[config.mk]
export PLATFORM = ihp-sg13g2
export DESIGN_NAME = program_loader
export DESIGN_NICKNAME = d
export VERILOG_FILES = /design/src/rtl/program_loader.sv
export SDC_FILE = /design/constraint.sdc
export NUM_CORES = 1
export LEC_CHECK = 0
export BUFFER_PORTS_ARGS = -buffer_cell sg13g2_buf_2
export CAP_MARGIN = 20
export CORE_MARGIN = 22
export CORE_UTILIZATION = 30
export DETAILED_ROUTE_END_ITERATION = 7
export PLACE_DENSITY_LB_ADDON = 0.3
export SLEW_MARGIN = 20
export SYNTH_ARGS = -nofsm -noshare
export SYNTH_HDL_FRONTEND = slang
export SYNTH_SLANG_ARGS = --single-unit
[constraint.sdc]
create_clock -name clk -period 1.2 [get_ports clk]
set_input_delay 0.12 -clock clk [delete_from_list [all_inputs] [get_ports clk]]
set_output_delay 0.12 -clock clk [all_outputs]
set_load 0.1 [all_outputs]
[src/rtl/program_loader.sv]
// Streams 16-bit instruction words into a byte-wide program memory, low byte first,
// until the halt sentinel is stored or the top of the address space is reached.
module program_loader #(
  parameter logic [7:0]  BASE_ADDR = 8'h00,
  parameter logic [15:0] HALT_WORD = 16'hFFFF
) (
  input  logic        clk,
  input  logic        rst,
  input  logic        in_clear,
  input  logic        in_valid,
  input  logic [15:0] in_word,
  output logic        in_ready,
  output logic [7:0]  Address,
  output logic [7:0]  Data,
  output logic        Mem_WR,
  output logic        Mem_CS,
  output logic [7:0]  word_count,
  output logic        done,
  output logic        full
);

  typedef enum logic [2:0] {
    IDLE  = 3'd0,
    WR_LO = 3'd1,
    WR_HI = 3'd2,
    DONE  = 3'd3,
    FULL  = 3'd4
  } state_t;

  state_t      state_r;
  state_t      state_nxt_s;
  logic [7:0]  addr_r;
  logic [7:0]  addr_nxt_s;
  logic [7:0]  count_nxt_s;
  logic [15:0] buf_r;
  logic [15:0] buf_nxt_s;

  function automatic logic is_write(input state_t s);
    case (s)
      WR_LO:   is_write = 1'b1;
      WR_HI:   is_write = 1'b1;
      default: is_write = 1'b0;
    endcase
  endfunction

  function automatic logic [7:0] byte_for(input state_t s, input logic [15:0] w);
    case (s)
      WR_LO:   byte_for = w[7:0];
      WR_HI:   byte_for = w[15:8];
      default: byte_for = 8'h00;
    endcase
  endfunction

  assign in_ready = (state_r == IDLE) && !in_clear;
  assign Address  = addr_r;

  // Next-state, pointer, counter and buffer computation
  always_comb begin
    state_nxt_s = state_r;
    addr_nxt_s  = addr_r;
    count_nxt_s = word_count;
    buf_nxt_s   = buf_r;
    case (state_r)
      IDLE: begin
        if (in_valid && !in_clear) begin
          buf_nxt_s   = in_word;
          state_nxt_s = WR_LO;
        end else begin
          state_nxt_s = IDLE;
        end
      end
      WR_LO: begin
        addr_nxt_s  = addr_r + 8'd1;
        state_nxt_s = WR_HI;
      end
      WR_HI: begin
        addr_nxt_s  = addr_r + 8'd1;
        count_nxt_s = word_count + 8'd1;
        // The sentinel wins even when it lands in the last two bytes.
        if (buf_r == HALT_WORD) begin
          state_nxt_s = DONE;
        end else if (addr_r == 8'hFF) begin
          state_nxt_s = FULL;
        end else begin
          state_nxt_s = IDLE;
        end
      end
      DONE:    state_nxt_s = DONE;
      FULL:    state_nxt_s = FULL;
      default: state_nxt_s = IDLE;
    endcase
    if (in_clear) begin
      state_nxt_s = IDLE;
      addr_nxt_s  = BASE_ADDR;
      count_nxt_s = 8'd0;
    end else begin
      buf_nxt_s = buf_nxt_s;
    end
  end

  // State registers plus memory-side outputs decoded from the next state
  always_ff @(posedge clk) begin
    if (rst) begin
      state_r    <= IDLE;
      addr_r     <= BASE_ADDR;
      word_count <= 8'd0;
      buf_r      <= 16'h0000;
      Mem_CS     <= 1'b1;
      Mem_WR     <= 1'b0;
      Data       <= 8'h00;
      done       <= 1'b0;
      full       <= 1'b0;
    end else begin
      state_r    <= state_nxt_s;
      addr_r     <= addr_nxt_s;
      word_count <= count_nxt_s;
      buf_r      <= buf_nxt_s;
      Mem_CS     <= !is_write(state_nxt_s);
      Mem_WR     <= is_write(state_nxt_s);
      Data       <= byte_for(state_nxt_s, buf_nxt_s);
      done       <= (state_nxt_s == DONE);
      full       <= (state_nxt_s == FULL);
    end
  end

endmodule
; ---- After elaboration in Yosys (flattened, before gate mapping)
; Index checks and enable logic that the tools add are counted.
[word_totals]
reg_bits = 47
out_inout_bits = 29
wordCells = 39
[classes]
n_addsub = 2
n_eq_ne = 10
muxes = 10
reduce_logical = 8
[op_table]
columns = op, n
row1 = two-way mux 16 bit, 2
row2 = "adder 8 x 1 -> 8 bit, second input constant", 2
row3 = "== test 16 bit, second input constant", 1
row4 = one-hot mux 8 bit (2 select lines), 1
row5 = one-hot mux 3 bit (5 select lines), 1
row6 = "== test 3 x 2 -> 1 bit, second input constant", 4
row7 = two-way mux 3 bit, 3
row8 = "== test 8 bit, second input constant", 1
row9 = "== test 3 x 1 -> 1 bit, second input constant", 2
row10 = "== test 3 bit, second input constant", 2
row11 = OR reduction 2 bit, 3
row12 = zero test 3 bit, 1
row13 = two-way mux 1 bit, 3
row14 = logical AND 1 bit, 2
row15 = zero test 1 bit, 2

; ---- Depth between registers and ports, before layout
; Gate-level depths: netlist (run 1).
[logic_depth]
depth_word = 10
mapped_depth = 7
ltp_nobuf = 4

; ---- Worst setup path after synthesis (run 1)
; OpenSTA, ideal clock, no wires.
[synth_timing]
kind = register to register
from = reg full (netlist name)
to = reg Data[0]
setup_ns = 0.129
t_arrival_ns = 1.777
t_required_ns = 1.071
slack_ns = -0.706
path_stages_with_launch = 6
path_buffers = 1
synth_period_minus_slack_ns = 1.906
path_cell_list = dfrbpq_1 > nor4_2 > and2_1 > buf_8 > nand2b_2 > o21ai_1
[synth_lines]
columns = item, line
row1 = to (signal assigned), 120  ; Data <= byte_for(state_nxt_s, buf_nxt_s);
row2 = to (decl), 14  ; output logic [7:0] Data,

; ---- Worst setup path in the final report (run 1)
[layout_timing]
from = reg state_r[1]
to = reg buf_r[10]
[layout_via]
elab_chain_len = 2
[layout_rtl]
columns = item, line
row1 = from (decl), 30  ; state_t state_r;
row2 = from (signal assigned), 114  ; state_r <= state_nxt_s;
row3 = zero test 3 bit, 63  ; case (state_r)
row4 = two-way mux 16 bit, 63
row5 = to (signal assigned), 117  ; buf_r <= buf_nxt_s;
row6 = to (decl), 35  ; logic [15:0] buf_r;
; No other way between the ends.
; A chain may end at the register's enable or synchronous reset.

==> flow_summary.toml, run 1 <==
[run_status]
status = "finished, final reports clean"

[placed_design]
area_after_detailed_placement_mm2 = 0.00464
half_perimeter_wire_length_after_placement_um = 5830
io_buffer_count = 48
globalplace.congestion = 0.487
dp_cells = 322

[sta]
fin_worst_hold_slack_ns = 0.0594
final-hold-violation-count = 0
finalCritPeriodShare = 0.905
remaining_max_slew_budget_at_the_tightest_pin = 0.904
tmin_final_ns = 1.09
worst_slew_pin_slew_ns = 0.242
grt_setup_unrepaired = "no"
final-setup-viol-count = 0
timing.fmax_mhz = 921
final_layout_setup_total_negative_slack_ns = 0
timing_max_transition_violations_final = 0
fanout_violations = 0
finalClockSkew_ns = 0.00714

[logic_synthesis]
post-synth-top-area-fraction = 0.578
syn-cell-area_mm2 = 0.00390
yosysUniqueCellTypes = 28
sequential_share_of_the_synthesized_area = 0.578
cell_taking_the_most_area_after_synthesis = "sg13g2_dfrbpq_1"
synthesis_warning_total = 1
yosys-top-cells-count = "47 x sg13g2_nand2_1, 46 x sg13g2_dfrbpq_1, 20 x sg13g2_a21oi_1, 17 x sg13g2_nor2_1, 15 x sg13g2_inv_1"
synth.area.top_cells = "sg13g2_dfrbpq_1 58%, sg13g2_nand2_1 8.7%, sg13g2_a21oi_1 4.7%"
syn_inst = 224
yosys_most_used_dff = "sg13g2_dfrbpq_1"
ys_seq_elements = 46
most_frequent_cell_after_synthesis = "sg13g2_nand2_1"
syn-mean-instance-area_um2 = 17.4

[critical_path]
end_kind = "flip-flop"
setup.worst_path.start_class = "flip-flop"
critical_path_class = "reg -> reg"
largest_fanout_on_the_critical_path = 8
worst_ep_required_time_ns = 1.30
cp_data_arrival_time_ns = 1.19

[layout]
areaGrowthSynthToFinish_pct = 24.2
final_layout_size_suffix_gt1_frac = 0.215
total_number_of_nets_in_the_final_design = 355
final_design_area_no_fill_mm2 = 0.00484
post_layout_nonfiller_instances = 340
fill_cells = 824
insertedDiodeCount = 0

[routing]
vias = 1688
route.final.wire_length_um = 7310
route.metal4.wl_um = 126
detail_route.vias_per_cell = 4.96
metal3_length_um = 2800
antenna_violating_nets_post_route = 0
drt-metal2-wl_um = 4370
drt-initial-drc-count = 68
drc = 0
wl_per_cell_um = 21.5
drt_pass1_iterations = 4

[floorplanning]
chipWidth_um = 158
tapcell.inserted = 0
floorplan.initialDensity = 0.313
coreArea_mm2 = 0.0125
design.die.area_mm2 = 0.0250
ioPinCount = 49
die-height_um = 158
number_of_cell_rows = 29

[grt]
remaining_overflow_grt = 0
grt_first_pass_wirelength_um = 11500
grt_pass1_vias = 1859
grt_use_total = 0.0425
grt_antenna_before_repair = 0
grt_max_degree = 9

[pwr]
p_per_area_mw_per_mm2 = 613
worst_ir_drop_on_vdd_mv = 6.73
power.static_leakage_nw = 487

[clocking]
clock_tree_from_tritoncts = "built"
cts_inserted_buffers = 9
h-tree-depth = 3
buffer_levels_on_the_longest_clock_path = 2
worst_skew_pair.late_latency_ns = 0.23
cts_root_buffer = "sg13g2_buf_4"
clk_pin_slew_worst_paths_ns = 0.05
cts.sink_count = 46

[run]
cap_viol_max_count = 0

[worst_hold_path]
min_path_type = "in -> reg"
==> cell type report <==
cell class / instances / area, um^2 / share of cell area
timing repair buffer: 65 / 568 / 0.117
clock buffer: 14 / 167 / 0.0345
sequential: 46 / 2270 / 0.469
inverter: 15 / 81.6 / 0.0169
multi-input combinational: 152 / 1410 / 0.291
tie: 46 / 334 / 0.0690
clock inverter: 2 / 10.9 / 0.00225
==> per-stage QoR <==
stage                util  setup slack, ns  power (W)
floorplan               -           -0.508    0.00227
global placement    0.372            0.159    0.00232
detailed placement  0.372            0.119    0.00232
CTS                 0.386           0.0671    0.00300
global route        0.388           0.0186    0.00308
finish              0.388            0.114    0.00297
==> cells by family after synthesis <==
logic type	Yosys count	synth area share
AO/OA/AOI/OAI	32	0.0745
XOR/XNOR	12	0.0447
buffers and inverters	25	0.0586
flip-flops	46	0.578
multiplexers	1	0.00465
other	1	0.00186
AND/OR/NAND/NOR	107	0.238
==> what timing repair did <==
item                                   in CTS  in global routing
endpoints found under the hold margin       0                  0
setup buffers                               0                  2
gates resized for setup                     0                  1
setup endpoints to repair                   0                  1
hold buffers                                0                  0
==> sequential cells by signal, summed over array words and instances (netlist names) <==
register    flops
word_count      8
Address         8
Mem_WR          1
full            1
done            1
Mem_CS          1
Data            8
buf_r          16
state_r         2
==> final timing paths <==
kind	startpoint	cells past startpoint	slack (ns)	endpoint
worst min-delay path	in_word[12]	3	0.06	buf_r[12]
worst min register to register	buf_r[1]	2	0.30	buf_r[1]
worst max-delay path	state_r[1]	5	0.11	buf_r[10]
worst max register to register	state_r[1]	5	0.11	buf_r[10]
==> worst max-delay path, cell delays in order, from the launching register on <==
cell             delay (ns)
sg13g2_dfrbpq_1        0.24
sg13g2_nor4_2          0.17
sg13g2_and2_1          0.19
sg13g2_buf_1           0.20
sg13g2_nand2_1         0.09
sg13g2_a21oi_1         0.07
==> power breakdown <==
group / switching (W) / internal [W]
Clock: 0.000347 / 0.000328
Combinational: 0.000123 / 0.0000492
Sequential: 0.0000131 / 0.00211
Total: 0.000483 / 0.00248
==> cells in the final DEF (no fill, tap or decap), drive strengths merged <==
| cell | synthesis | layout |
|---|---|---|
| buf | 10 | 79 |
| nand2 | 48 | 48 |
| tiehi | 1 | 46 |
| dfrbpq | 46 | 46 |
| a21oi | 20 | 20 |
| nor2 | 18 | 18 |
| inv | 15 | 17 |
| o21ai | 12 | 12 |
| xnor2 | 9 | 9 |
| nor4 | 9 | 9 |
| nand4 | 7 | 7 |
| nand3 | 6 | 6 |
| nor3 | 5 | 5 |
| nand2b | 5 | 5 |
| and2 | 4 | 4 |
| xor2 | 3 | 3 |
| nand3b | 2 | 2 |
| or2 | 1 | 1 |
| nor2b | 1 | 1 |
| mux2 | 1 | 1 |
| or4 | 1 | 1 |
==> metal layers <==
layer / track usage / part of all wire / up-vias
Metal1: - / - / 960
Metal2: 0.117 / 0.60 / 702
Metal3: 0.0581 / 0.38 / 24
Metal4: 0.00263 / 0.017 / 2
Metal5: 0 / 0.0012 / -
Note: power is estimated with default switching activity, not from simulation.
==> run 2, diff against run 1 <==
--- a/config.mk
+++ b/config.mk
@@ -11,6 +11,7 @@
 export CORE_UTILIZATION = 30
 export DETAILED_ROUTE_END_ITERATION = 7
 export PLACE_DENSITY_LB_ADDON = 0.3
+export REMOVE_ABC_BUFFERS = 1
 export SLEW_MARGIN = 20
 export SYNTH_ARGS = -nofsm -noshare
 export SYNTH_HDL_FRONTEND = slang
==> run 2 against run 1 <==
Net effect: worst setup slack worse by 0.019 ns; power is 2.3% lower; via count is 0.41% higher; die area stayed put; global-route usage is 0.053 points higher; critical path type unchanged.
==> flow_summary.toml, run 2 (same netlist as run 1, synthesis figures left out) <==
[floorplanning]
chipWidth_um = 158
number_of_cell_rows = 29
floorplan.initialDensity = 0.313
coreArea_mm2 = 0.0125
die-height_um = 158
ioPinCount = 49
tapcell.inserted = 0
design.die.area_mm2 = 0.0250

[clocking]
clock_tree_from_tritoncts = "built"
clk_pin_slew_worst_paths_ns = 0.05
postCtsSetupBuffers = 0
cts.sink_count = 46
worst_skew_pair.late_latency_ns = 0.24
h-tree-depth = 3
cts_hold_buf = 0
cts_inserted_buffers = 9
buffer_levels_on_the_longest_clock_path = 2
cts_root_buffer = "sg13g2_buf_4"

[critical_path]
largest_fanout_on_the_critical_path = 8
cp_data_arrival_time_ns = 1.22
critical_path_class = "reg -> reg"
setup.worst_path.start_class = "flip-flop"
worst_ep_required_time_ns = 1.31
end_kind = "flip-flop"

[pwr]
design_power_total_w = 0.00290
worst_ir_drop_on_vdd_mv = 10.1
power.static_leakage_nw = 488
p_per_area_mw_per_mm2 = 607

[layout]
areaGrowthSynthToFinish_pct = 22.7
layout.cells.most_common = "sg13g2_buf_2"
most-common-layout-cells = "50 x sg13g2_buf_2, 47 x sg13g2_nand2_1, 46 x sg13g2_dfrbpq_1, 46 x sg13g2_tiehi, 20 x sg13g2_a21oi_1"
biggest_register = "buf_r"
largest_register_ff_count = 16
final_design_area_no_fill_mm2 = 0.00478
total_number_of_nets_in_the_final_design = 355
final_layout_size_suffix_gt1_frac = 0.191
insertedDiodeCount = 0

[sta]
final_layout_setup_total_negative_slack_ns = 0
finalCritPeriodShare = 0.921
tmin_final_ns = 1.11
final-hold-violation-count = 0
timing.fmax_mhz = 905
fanout_violations = 0
grt_setup_unrepaired = "no"
worst_slack_ns = 0.0947
worst_slew_pin_slew_ns = 0.332
remaining_max_slew_budget_at_the_tightest_pin = 0.868
timing_max_transition_violations_final = 0
finalClockSkew_ns = 0.00812
fin_worst_hold_slack_ns = 0.0546
final-setup-viol-count = 0

[routing]
route.final.wire_length_um = 7280
drc = 0
antenna_violating_nets_post_route = 0
drt-initial-drc-count = 67
vias = 1695
wl_per_cell_um = 21.7
drt_pass1_iterations = 4
detail_route.vias_per_cell = 5.06

[grt]
grt_first_pass_wirelength_um = 11400
remaining_overflow_grt = 0
grt_pass1_vias = 1824
grt_use_metal4 = 0
grt_use_total = 0.0431
busiest_layer = "Metal2"
use_metal3 = 0.0664
grt_max_degree = 9
grt_antenna_before_repair = 0
globalRoutemetal2Util = 0.111

[placed_design]
globalplace.congestion = 0.484
half_perimeter_wire_length_after_placement_um = 5870
io_buffer_count = 48
preCtsSetupSlack_ns = 0.0874
area_after_detailed_placement_mm2 = 0.00464

[run]
cap_viol_max_count = 0

[worst_hold_path]
min_path_type = "in -> reg"

[run_status]
status = "finished, final reports clean"
==> run 2: cell types whose count changed in the layout (fill, tap and decap cells not counted), sizes merged <==
cell  change
buf       -5
==> run 2: critical path, stage by stage (launching register included) <==
cell,delay [ns]
sg13g2_dfrbpq_1,0.28
sg13g2_xnor2_1,0.27
sg13g2_nor4_1,0.25
sg13g2_nand3b_1,0.13
sg13g2_o21ai_1,0.05
==> run 2: layout make-up <==
type | count | area [um^2]
tie | 46 | 334
fill | 839 | 7690
inverter | 15 | 81.6
clock buffer | 9 | 131
clock inverter | 2 | 10.9
multi-input combinational | 152 | 1410
timing repair buffer | 65 | 562
sequential | 46 | 2250
==> run 2: per-stage QoR <==
stage	cells	utilization
3_5_place_dp	324	0.372
5_1_grt	335	0.384
4_1_cts	335	0.383
6_report	335	0.384
3_3_place_gp	324	0.372
2_1_floorplan	259	-
==> run 2: power by group <==
group	total, W	internal, W	switching [W]
clock	0.000614	0.000281	0.000333
sequential	0.00212	0.00211	0.0000124
combinational	0.000167	0.0000471	0.000120
total	0.00290	0.00244	0.000466
==> run 2: final timing paths <==
check / from / to / cells past startpoint / slack, ns
worst min register to register: buf_r[7] / buf_r[7] / 2 / 0.30
worst min-delay path: in_word[14] / buf_r[14] / 3 / 0.05
worst max register to register: state_r[0] / Address[6] / 4 / 0.09
worst max-delay path: state_r[0] / Address[6] / 4 / 0.09
==> run 2: timing repair <==
action | CTS | global route
hold endpoints to repair | 0 | 0
setup endpoints to repair | 0 | 5
resized for setup | 0 | 2
==> run 2: routing by layer <==
layer,routed length (um),share of wire
Metal5,0,0
Metal4,138,0.019
Metal3,3160,0.43
Metal2,3990,0.55
